**src/rtl/divider_4_bit_if.sv**
```systemverilog
// Request/result bundle for the 4-bit divider.
// Master drives the operands and start; slave returns the result.
interface divider_4_bit_if;
  logic       start;
  logic [3:0] A;
  logic [3:0] B;
  logic [3:0] Q;
  logic [3:0] R;
  logic       busy;
  logic       done;
  logic       dbz;

  modport master (
    output start, A, B,
    input  Q, R, busy, done, dbz
  );

  modport slave (
    input  start, A, B,
    output Q, R, busy, done, dbz
  );
endinterface

```
**src/rtl/divider_4_bit.sv**
```systemverilog
// Unsigned 4-bit divider: Q = A / B, R = A % B, with start/done handshake.
// Default: iterative restoring, 1 bit/cycle. DIVIDER_FAST_EN: single-cycle array.
module divider_4_bit (
  input  logic           clk,
  input  logic           rst_n,
  divider_4_bit_if.slave bus
);

  logic [3:0] q_q, q_d;
  logic [3:0] r_q, r_d;
  logic       done_q, done_d;
  logic       dbz_q, dbz_d;

`ifdef DIVIDER_FAST_EN

  logic [3:0] arr_quo;
  logic [3:0] arr_p;
  logic [4:0] arr_t;

  // Four unrolled restoring stages on the live operands
  always_comb begin
    arr_quo = '0;
    arr_p   = '0;
    arr_t   = '0;
    for (int i = 3; i >= 0; i--) begin
      arr_t = {arr_p, bus.A[i]};
      if (arr_t >= {1'b0, bus.B}) begin
        arr_p      = 4'(arr_t - {1'b0, bus.B});
        arr_quo[i] = 1'b1;
      end else begin
        arr_p = arr_t[3:0];
      end
    end
  end

  // Every start loads a fresh result at its own edge
  always_comb begin
    q_d    = q_q;
    r_d    = r_q;
    dbz_d  = dbz_q;
    done_d = 1'b0;
    if (bus.start) begin
      done_d = 1'b1;
      dbz_d  = (bus.B == 4'd0);
      if (bus.B == 4'd0) begin
        q_d = 4'hF;
        r_d = bus.A;
      end else begin
        q_d = arr_quo;
        r_d = arr_p;
      end
    end
  end

  assign bus.busy = 1'b0;

`else

  typedef enum logic {
    S_IDLE,
    S_RUN
  } state_e;

  state_e     state_q, state_d;
  logic [1:0] cnt_q, cnt_d;
  logic [3:0] a_q, a_d;
  logic [3:0] b_q, b_d;
  logic [3:0] p_q, p_d;
  logic [3:0] quo_q, quo_d;

  logic [4:0] trial;
  logic       ge;
  logic [3:0] p_step;
  logic [3:0] quo_step;

  // One restoring step: bring down the next dividend bit, MSB first
  always_comb begin
    trial    = {p_q, a_q[2'd3 - cnt_q]};
    ge       = (trial >= {1'b0, b_q});
    p_step   = ge ? 4'(trial - {1'b0, b_q}) : trial[3:0];
    quo_step = {quo_q[2:0], ge};
  end

  // Accept in idle, iterate 4 steps, publish result on the last one
  always_comb begin
    state_d = state_q;
    cnt_d   = cnt_q;
    a_d     = a_q;
    b_d     = b_q;
    p_d     = p_q;
    quo_d   = quo_q;
    q_d     = q_q;
    r_d     = r_q;
    dbz_d   = dbz_q;
    done_d  = 1'b0;
    unique case (state_q)
      S_IDLE: begin
        if (bus.start) begin
          a_d     = bus.A;
          b_d     = bus.B;
          p_d     = '0;
          quo_d   = '0;
          cnt_d   = '0;
          state_d = S_RUN;
        end
      end
      S_RUN: begin
        p_d   = p_step;
        quo_d = quo_step;
        cnt_d = cnt_q + 2'd1;
        if (cnt_q == 2'd3) begin
          state_d = S_IDLE;
          done_d  = 1'b1;
          dbz_d   = (b_q == 4'd0);
          if (b_q == 4'd0) begin
            q_d = 4'hF;
            r_d = a_q;
          end else begin
            q_d = quo_step;
            r_d = p_step;
          end
        end
      end
      default: state_d = S_IDLE;
    endcase
  end

  // Iteration state; reset aborts any division in flight
  always_ff @(posedge clk or negedge rst_n) begin
    if (!rst_n) begin
      state_q <= S_IDLE;
      cnt_q   <= '0;
      a_q     <= '0;
      b_q     <= '0;
      p_q     <= '0;
      quo_q   <= '0;
    end else begin
      state_q <= state_d;
      cnt_q   <= cnt_d;
      a_q     <= a_d;
      b_q     <= b_d;
      p_q     <= p_d;
      quo_q   <= quo_d;
    end
  end

  assign bus.busy = (state_q == S_RUN);

`endif

  // Result registers, held until the next completion
  always_ff @(posedge clk or negedge rst_n) begin
    if (!rst_n) begin
      q_q    <= '0;
      r_q    <= '0;
      done_q <= 1'b0;
      dbz_q  <= 1'b0;
    end else begin
      q_q    <= q_d;
      r_q    <= r_d;
      done_q <= done_d;
      dbz_q  <= dbz_d;
    end
  end

  assign bus.Q    = q_q;
  assign bus.R    = r_q;
  assign bus.done = done_q;
  assign bus.dbz  = dbz_q;

endmodule

```
**src/flat_wrapper.sv**
```systemverilog
// flat-port wrapper written by rule: the top's interface ports become plain ports
module divider_4_bit_flat 
  (clk, rst_n, bus_start, bus_A, bus_B, bus_Q, bus_R, bus_busy, bus_done, bus_dbz);
  divider_4_bit_if bus_i ();
  input  logic clk;
  input  logic rst_n;
  input wire logic [$bits(bus_i.start)-1:0] bus_start;
  input wire logic [$bits(bus_i.A)-1:0] bus_A;
  input wire logic [$bits(bus_i.B)-1:0] bus_B;
  output wire logic [$bits(bus_i.Q)-1:0] bus_Q;
  output wire logic [$bits(bus_i.R)-1:0] bus_R;
  output wire logic [$bits(bus_i.busy)-1:0] bus_busy;
  output wire logic [$bits(bus_i.done)-1:0] bus_done;
  output wire logic [$bits(bus_i.dbz)-1:0] bus_dbz;
  assign bus_i.start = bus_start;
  assign bus_i.A = bus_A;
  assign bus_i.B = bus_B;
  assign bus_Q = bus_i.Q;
  assign bus_R = bus_i.R;
  assign bus_busy = bus_i.busy;
  assign bus_done = bus_i.done;
  assign bus_dbz = bus_i.dbz;
  divider_4_bit u_core (.clk(clk), .rst_n(rst_n), .bus(bus_i));
endmodule
```
**config.mk**
```make
export PLATFORM = ihp-sg13g2
export DESIGN_NAME = divider_4_bit_flat
export DESIGN_NICKNAME = d
export VERILOG_FILES = /design/src/rtl/divider_4_bit_if.sv /design/src/rtl/divider_4_bit.sv /design/src/flat_wrapper.sv
export SDC_FILE = /design/constraint.sdc
export NUM_CORES = 1
export LEC_CHECK = 0
export BUFFER_PORTS_ARGS = -buffer_cell sg13g2_buf_1
export CAP_MARGIN = 5
export CORE_AREA = 18 18 96 99
export DETAILED_ROUTE_END_ITERATION = 6
export DIE_AREA = 0 0 114 117
export HOLD_SLACK_MARGIN = 0.1
export PLACE_DENSITY = 0.85
export SLEW_MARGIN = 40
export SYNTH_ARGS = -nofsm -noshare
export SYNTH_HDL_FRONTEND = slang
export SYNTH_SLANG_ARGS = --single-unit
```
**constraint.sdc**
```tcl
create_clock -name clk -period 1.2 [get_ports clk]
set_input_delay 0.12 -clock clk [delete_from_list [all_inputs] [get_ports clk]]
set_output_delay 0.12 -clock clk [all_outputs]
set_load 0.02 [all_outputs]
```
==> flow_summary.yaml, run 1 <==
drt:
  drc: 0
  dr.pass1.iters: 4
  dr_wl_metal3_mm: 2.437
  drtAntennaViolNets: 0
  vias: 1567
  wl_per_cell_um: 25.24
  vias_per_cell: 6.584
  drt-metal2-wl_mm: 3.183
  first_iter_violations: 162
  route.metal4.wl_um: 385
  top_layer_used: "Metal4"
  wl_mm: 6.006
synthesis:
  synthesis.nets: 198
  ys_warn_count: 1
  syn_avg_cell_area_um2: 16.26
  ys_seq_area_share_pct: 45.11
  synth_area_leaders: "dfrbpq_1 (45%), mux2_1 (5.4%), o21ai_1 (4.5%)"
  synth_area_um2: 3041
  netlist_instances: 187
  ys_seq_elements: 28
  yosysTopAreaCellShare_pct: 45.11
  ys_types: 34
  synth_top_cell_by_area: "dfrbpq_1"
clock_network:
  cts.sinks: 28
  cts_tree: "done"
  cts_buffer_depth: 2
  cts.htree.levels: 2
  cts_made_buffers: 5
  clk_latency_ns: 0.19
  clkSlewWorstSetupHoldPaths_ns: 0.05
  cts_root_buf: "buf_4"
finish:
  antenna_cells: 0
  utilization_pct: 56.38
  drive_gt1_share_pct: 15.55
  syn_to_final_growth_pct: 14.44
  regArea_um2: 1381
  fillerInstances: 341
  multi_input_area_um2: 1497
  fin_nets: 251
setup_path:
  cp_data_required_time_ns: 1.27
  end_kind: "register"
  crit_arrival_ns: 1.29
  cp_max_fo: 5
  timing_worst_setup_path_type: "reg2reg"
  r2r_cells: 6
  start_kind: "register"
worst_hold_path:
  hold_class: "in2reg"
  min_path_cells: 2
global_routing:
  grt_pass1_vias: 1490
  gr-total-overflow: 0
  grt_max_degree: 9
  grt_pass1_wl_mm: 9.136
  grt_use_total_pct: 5.917
  antenna_found_initial: 0
power:
  p_leak_uw: 0.1848
  power.density_nw_per_um2: 1358
  total_power_uw: 4727
  ir_worst_vdd_v: 0.007728
timing:
  hold_viol: 0
  slew_viol_final: 0
  worst_pin_slew_ns: 0.2917
  fmax_mhz: 819.7
  period_share_pct: 101.7
  slew-limit-headroom_pct: 88.37
  finalWorstSetupSlack_ns: -0.01996
  rsz0062_at_grt: "yes"
  worst_clock_skew_ns: 0.01084
  fin_hold_ws_ns: 0.1061
  drv_fanout: 0
  post-route-min-period_ns: 1.220
  setup_viol: 1
floorplan:
  num_tap_cells: 0
  dieArea_um2: 13340
  die_x_um: 114
  core_um2: 6173
  pin_count: 22
  start_util_pct: 49.27
  rows: 21
  die_y_um: 117
placement:
  dp_hpwl_mm: 4.476
  place_congestion: 0.4562
  port_buffers: 21
outcome:
  violations: "setup timing"
  status: "finished, violations left"
run:
  cap_violations: 0
==> cell usage in the layout, fill, tap and decap left out, types with 3 or more instances in the layout <==
cell type	netlist	routed
a21o_1	5	5
a21oi_1	10	9
a22oi_1	8	8
and2_1	5	5
buf_1	3	44
buf_2	1	5
buf_4	2	8
dfrbpq_1	28	23
dfrbpq_2	0	5
inv_1	16	15
mux2_1	9	9
mux2_2	3	3
nand2_1	13	13
nand2b_1	7	6
nand3_1	7	7
nand4_1	5	5
nor2_1	12	12
nor2b_1	5	3
nor3_1	7	5
nor3_2	1	3
nor4_2	3	4
o21ai_1	15	15
or4_1	5	5
==> synthesized netlist by cell type, drive strengths merged <==
| master | count |
|---|---|
| xor2 | 2 |
| a22oi | 8 |
| nor2b | 5 |
| nand2 | 13 |
| a221oi | 1 |
| nor3 | 8 |
| a21o | 5 |
| xnor2 | 1 |
| nand3b | 1 |
| inv | 16 |
| a21oi | 11 |
| mux2 | 12 |
| o21ai | 15 |
| nand2b | 7 |
| nor2 | 14 |
| and2 | 5 |
| dfrbpq | 28 |
| buf | 8 |
| nand4 | 5 |
| nor4 | 6 |
| nand3 | 7 |
| and3 | 1 |
| or4 | 5 |
| or2 | 3 |
==> logic make-up after synthesis <==
logic type,Yosys count,share of synthesized area (%)
buf+inv,24,7.101
compound gates,40,13.36
mux,12,7.340
xor+xnor,3,1.432
flops,28,45.11
simple gates,80,25.66
==> worst max-delay path: stages (launching register included) <==
cell and delay, ns:
dfrbpq_2 0.21, mux2_2 0.21, nor3_1 0.19, nor3_2 0.08
xor2_1 0.19, or4_1 0.15, nand4_1 0.09
==> path summary, 6_finish.rpt <==
kind                       slack (ns)                     endpoint                        start
hold / removal                   0.11    u_core.b_q[3]$_DFFE_PN0P_                     bus_B[3]
hold reg to reg                  0.28  u_core.bus.R[1]$_DFFE_PN0P_  u_core.bus.R[1]$_DFFE_PN0P_
max in group asynchronous        0.64    u_core.p_q[1]$_DFFE_PN0P_                        rst_n
setup / recovery                -0.02    u_core.p_q[2]$_DFFE_PN0P_  u_core.cnt_q[1]$_DFFE_PN0P_
min in group asynchronous        0.25   u_core.bus.dbz$_DFFE_PN0P_                        rst_n
setup reg to reg                -0.02    u_core.p_q[2]$_DFFE_PN0P_  u_core.cnt_q[1]$_DFFE_PN0P_
==> layout make-up <==
class                   instances  share of cell area (%)
clock buffers                   5                   2.086
inverters                      16                   2.555
multi-input cells             135                   43.01
flip-flops and latches         28                   39.68
repair buffers                 54                   12.67
==> report_power, final <==
part	switching [µW]	internal, µW
Clock	188	154
Sequential	266	1900
Combinational	1230	989
Total	1680	3050
==> flip-flops by register name, indices dropped and copies added (netlist names) <==
signal           count
u_core.bus.R         4
u_core.bus.done      1
u_core.b_q           4
u_core.p_q           4
u_core.bus.dbz       1
u_core.a_q           4
u_core.bus.Q         4
u_core.bus.busy      1
u_core.quo_q         3
u_core.cnt_q         2
==> per-layer routing <==
metal	global-route usage (%)	vias to the layer above
Metal5	0	-
Metal4	0.2772	0
Metal3	9.030	73
Metal2	14.93	705
Metal1	-	789
==> stage by stage <==
step | setup slack (ns) | cells | area [µm²] | TNS, ns
after floorplan | 0.07875 | 187 | 3041 | 0
after detailed placement | 0.01465 | 222 | 3235 | 0
final | -0.01996 | 238 | 3480 | -0.01996
after CTS | 0.01248 | 230 | 3364 | 0
after global routing | -0.07092 | 238 | 3480 | -0.3365
after global placement | 0.04479 | 222 | 3235 | 0
==> timing repair <==
item	in CTS	in global routing
gates resized for setup	2	14
endpoints found under the setup margin	3	9
hold buffers	2	0
pin swaps	3	15
endpoints found under the hold margin	2	0
setup buffers	1	8
Power figures use the tool's default switching activity.
==> inputs of run 2 (changes only) <==
CELL_PAD_IN_SITES_DETAIL_PLACEMENT = 0   (was not set)
CELL_PAD_IN_SITES_GLOBAL_PLACEMENT = 1   (was not set)
CORE_AREA = 18 18 105 108   (was 18 18 96 99)
DIE_AREA = 0 0 123 126   (was 0 0 114 117)
==> run 2 against run 1 <==
Global-route usage decreased by 0.55 points. Sequential share of layout area down 0.98 points. Wire length down 2.4%. Sequential power barely moved. Via count fell by 3.9%. Power increased by 0.81%. The run now ends clean. Largest power group unchanged. Final cell count rose by 5.5%. Die area increased by 16%.
==> flow_summary.yaml, run 2 (synthesis results as in run 1) <==
drt:
  drc: 0
  vias_per_cell: 6.000
  drtAntennaViolNets: 0
  dr.pass1.iters: 4
  wl_per_cell_um: 23.35
  first_iter_violations: 100
  vias: 1506
  wl_mm: 5.860
clock_network:
  clk_latency_ns: 0.19
  cts.htree.levels: 2
  cts_root_buf: "buf_4"
  cts_tree: "done"
  cts.sinks: 28
  cts_made_buffers: 5
  cts_buffer_depth: 2
  clkSlewWorstSetupHoldPaths_ns: 0.05
setup_path:
  crit_arrival_ns: 1.24
  start_kind: "register"
  cp_data_required_time_ns: 1.27
  timing_worst_setup_path_type: "reg2reg"
  end_kind: "register"
  cp_max_fo: 5
power:
  p_leak_uw: 0.2584
  power.density_nw_per_um2: 1334
  ir_worst_vdd_v: 0.007315
floorplan:
  pin_count: 22
  start_util_pct: 40.48
  core_um2: 7512
  num_tap_cells: 0
  dieArea_um2: 15500
  die_y_um: 126
  die_x_um: 123
  rows: 23
timing:
  final.setup.tns_ns: 0
  setup_viol: 0
  hold_viol: 0
  fin_hold_ws_ns: 0.1120
  rsz0062_at_grt: "yes"
  drv_fanout: 0
  period_share_pct: 97.88
  worst_clock_skew_ns: 0.004236
  finalWorstSetupSlack_ns: 0.02549
  fmax_mhz: 851.4
  worst_pin_slew_ns: 0.2955
  slew_viol_final: 0
  slew-limit-headroom_pct: 88.22
  post-route-min-period_ns: 1.175
finish:
  finalNonFillerCells: 251
  syn_to_final_growth_pct: 17.48
  final_common_cell: "buf_1"
  fin_nets: 264
  fillerInstances: 468
  utilization_pct: 47.56
  regArea_um2: 1383
  final_cell_mix: "buf_1 (58), dfrbpq_1 (22), inv_1 (16)"
  drive_gt1_share_pct: 14.74
  multi_input_area_um2: 1501
  antenna_cells: 0
global_routing:
  gr-total-overflow: 0
  grt_pass1_wl_mm: 9.619
  grt_max_degree: 9
  grt_pass1_vias: 1519
  grt_use_total_pct: 5.364
  antenna_found_initial: 0
placement:
  place_congestion: 0.4641
  post-place-ws_ns: -0.01824
  port_buffers: 21
  dp_hpwl_mm: 4.555
  dp_cells: 233
worst_hold_path:
  hold_class: "in2reg"
run:
  cap_violations: 0
outcome:
  status: "finished, final reports clean"
## run 2: cell count changes in the layout (fill, tap and decap cells not counted), sizes merged
cell         before  now
buf              57   69
dlygate4sd3       2    3
## run 2: layout make-up
| class | count | share of cell area (%) |
|---|---|---|
| inverter | 16 | 2.438 |
| clock buffer | 5 | 2.031 |
| multi-input combinational | 135 | 42.00 |
| sequential | 28 | 38.70 |
| timing repair buffer | 67 | 14.83 |
## run 2: final timing paths
path / from / end / slack (ns) / cells past startpoint
setup / recovery: u_core.cnt_q[1]$_DFFE_PN0P_ / u_core.p_q[0]$_DFFE_PN0P_ / 0.03 / 6
hold / removal: bus_A[3] / u_core.a_q[3]$_DFFE_PN0P_ / 0.11 / 2
setup reg to reg: u_core.cnt_q[1]$_DFFE_PN0P_ / u_core.p_q[0]$_DFFE_PN0P_ / 0.03 / 6
hold reg to reg: u_core.bus.R[1]$_DFFE_PN0P_ / u_core.bus.R[1]$_DFFE_PN0P_ / 0.29 / 2
max in group asynchronous: rst_n / u_core.b_q[3]$_DFFE_PN0P_ / 0.69 / 2
min in group asynchronous: rst_n / u_core.quo_q[2]$_DFFE_PN0P_ / 0.21 / 1
## run 2: power breakdown
group / internal (µW) / switching (µW)
Sequential: 1910 / 234
Clock: 154 / 190
Combinational: 1060 / 1220
## run 2: through the flow
stage | power (µW) | instance area, µm²
after CTS | 4611 | 3429
after global routing | 5110 | 3573
after global placement | 4212 | 3315
after floorplan | 3731 | 3041
final | 4765 | 3573
after detailed placement | 4257 | 3315
## run 2: layer usage
metal / track usage [%] / wire, µm / vias up
Metal5: 0 / 0 / -
Metal4: 0.1232 / 103 / 0
Metal3: 7.777 / 2363 / 20
Metal2: 14.53 / 3393 / 671
Metal1: - / - / 815
## run 2: repair_timing
item	in CTS	in global routing
pin swaps	3	9
hold buffers	2	1
hold endpoints to repair	2	1
setup buffers	1	9
resized for setup	1	17
endpoints found under the setup margin	2	12
## run 2: worst max-delay path: stages (launching register included)
cell	delay, ns
dfrbpq_2	0.20
mux2_2	0.21
or4_1	0.23
nand4_1	0.06
nand3_1	0.14
xnor2_1	0.13
o21ai_1	0.08
==> inputs of run 3 (changes only) <==
BUFFER_PORTS_ARGS = not set   (was -buffer_cell sg13g2_buf_1)
CORE_AREA = 18 18 102 105   (was 18 18 105 108)
DIE_AREA = 0 0 120 123   (was 0 0 123 126)
DONT_BUFFER_PORTS = 1   (was not set)
==> run 3 against run 2 <==
The run now ends with setup timing unresolved. Clock skew is 0.0038 ns higher. Highest routed layer unchanged. Critical path depth is 1 higher. Critical endpoint is now u_core.bus.R[0]$_DFFE_PN0P_. Fmax is 3.0% lower. Count of clock-buffer cells in the layout stayed put. Critical path type unchanged. Worst hold slack better by 0.0068 ns. Setup slack worse by 0.036 ns. Largest power group is now registers.
==> flow_summary.yaml, run 3 (synthesis results as in run 1) <==
power:
  power.share.clock_pct: 7.3
  pwr-share-comb_pct: 45.5
  ir_worst_vdd_v: 0.008357
  p_sw_uw: 1617
  power.density_nw_per_um2: 1355
  power_frac_seq_pct: 47.2
  p_int_uw: 3070
  p_leak_uw: 0.2358
  swShare_pct: 34.50
timing:
  fmax_mhz: 826.2
  rsz0062_at_grt: "yes"
  post-route-min-period_ns: 1.210
  setup_viol: 3
  worst_pin_slew_ns: 0.3820
  period_share_pct: 100.9
  slew_viol_final: 0
  drv_fanout: 0
  worst_clock_skew_ns: 0.008031
  hold_viol: 0
  slew-limit-headroom_pct: 84.76
  finalWorstSetupSlack_ns: -0.01036
finish:
  fillerInstances: 402
  fin_nets: 246
  antenna_cells: 0
  syn_to_final_growth_pct: 13.78
  regArea_um2: 1377
  drive_gt1_share_pct: 11.59
  final_cell_mix: "buf_1 (35), dfrbpq_1 (25), inv_1 (16)"
  fin_area_um2: 3460
  final_common_cell: "buf_1"
  multi_input_area_um2: 1466
floorplan:
  num_tap_cells: 0
  die_x_um: 120
  pin_count: 22
  rows: 22
  dieArea_um2: 14760
  start_util_pct: 43.78
  core_um2: 6946
  die_y_um: 123
setup_path:
  slowest_delay_ns: 0.24
  critPathSlowestCell: "or4_1"
  timing_worst_setup_path_type: "reg2reg"
  end_kind: "register"
  critPathTopFamily: "simple AND/OR/NAND/NOR gates"
  crit_chain: "mux2_2 -> or4_1 -> nand4_1 -> nand3_1 -> buf_4 -> mux2_1 -> nand2_1"
  cp_max_fo: 5
  critPathBufInv: 1
  cp_data_required_time_ns: 1.28
  crit_arrival_ns: 1.29
  r2r_slack_ns: -0.01
  start_kind: "register"
placement:
  post-place-ws_ns: -0.05330
  dp_hpwl_mm: 4.387
  place_congestion: 0.4547
  postPlaceCellArea_um2: 3133
  port_buffers: 0
clock_network:
  cts_buffer_depth: 2
  cts_root_buf: "buf_4"
  clkSlewWorstSetupHoldPaths_ns: 0.05
  cts_tree: "done"
  cts.htree.levels: 2
  cts_made_buffers: 5
  cts.sinks: 28
  clk_latency_ns: 0.20
drt:
  wl_mm: 5.897
  dr.pass1.iters: 4
  vias_per_cell: 6.369
  wl_per_cell_um: 25.31
  vias: 1484
  drtAntennaViolNets: 0
  first_iter_violations: 74
  drc: 0
global_routing:
  grt_pass1_vias: 1357
  grt_use_total_pct: 5.556
  gr-total-overflow: 0
  grt_max_degree: 29
  grt_pass1_wl_mm: 9.079
  antenna_found_initial: 0
outcome:
  violations: "setup timing"
  status: "finished, violations left"
run:
  cap_violations: 0
worst_hold_path:
  hold_class: "in2reg"
-- run 3: final timing paths --
path / start / endpoint / cells after the start
min in group asynchronous: rst_n / u_core.p_q[1]$_DFFE_PN0P_ / 3
max in group asynchronous: rst_n / u_core.p_q[0]$_DFFE_PN0P_ / 3
worst max-delay path: u_core.cnt_q[1]$_DFFE_PN0P_ / u_core.bus.R[0]$_DFFE_PN0P_ / 7
worst min register to register: u_core.quo_q[2]$_DFFE_PN0P_ / u_core.bus.Q[3]$_DFFE_PN0P_ / 2
worst max register to register: u_core.cnt_q[1]$_DFFE_PN0P_ / u_core.bus.R[0]$_DFFE_PN0P_ / 7
worst min-delay path: bus_start / u_core.quo_q[1]$_DFFE_PN0P_ / 3
-- run 3: layer usage --
layer / track usage [%] / share of wire [%] / wire length [µm]
Metal4: 0 / 4.6 / 269
Metal3: 7.893 / 41 / 2415
Metal5: 0 / 0 / 0
Metal2: 15.07 / 54 / 3212
-- run 3: power groups by stage --
| stage | logic, µW | clock network [µW] | registers [µW] |
|---|---|---|---|
| finish | 2130 | 342 | 2210 |
| global route | 2360 | 392 | 2260 |
| CTS | 2050 | 355 | 2220 |
| detailed placement | 1980 | 0 | 2230 |
| global placement | 1930 | 0 | 2230 |
| floorplan | 1570 | 0 | 2170 |
-- run 3: area by class of cell --
cell class | instances | area share, %
multi-input cells | 135 | 42.37
flip-flops and latches | 28 | 39.80
repair buffers | 49 | 13.21
inverters | 16 | 2.517
clock buffers | 5 | 2.098
-- run 3: tightest hold or removal path: cells and delay by family --
family	cells	cell delay (ns)
buffers and inverters	1	0.06
and+or+nand+nor	1	0.06
AOI/OAI and AO/OA	1	0.04
-- run 3: metrics by stage --
| stage | TNS, ns | total power (µW) | utilization [%] | std cells | hold slack [ns] |
|---|---|---|---|---|---|
| floorplan | 0 | 3731 | - | 187 | 0.2156 |
| global placement | -0.02295 | 4158 | 45.11 | 208 | 0.2187 |
| detailed placement | -0.08443 | 4202 | 45.11 | 208 | 0.2267 |
| CTS | 0 | 4620 | 48.72 | 225 | 0.1077 |
| global route | -0.3630 | 5010 | 49.82 | 233 | 0.1280 |
| finish | -0.02381 | 4688 | 49.82 | 233 | 0.1188 |
-- run 3: repair_timing --
item | 4_1_cts | 5_1_grt
setup buffers | 3 | 3
gates resized for setup | 1 | 6
endpoints found under the hold margin | 36 | 0
pin swaps | 2 | 8
setup endpoints to repair | 3 | 8
hold buffers | 9 | 0
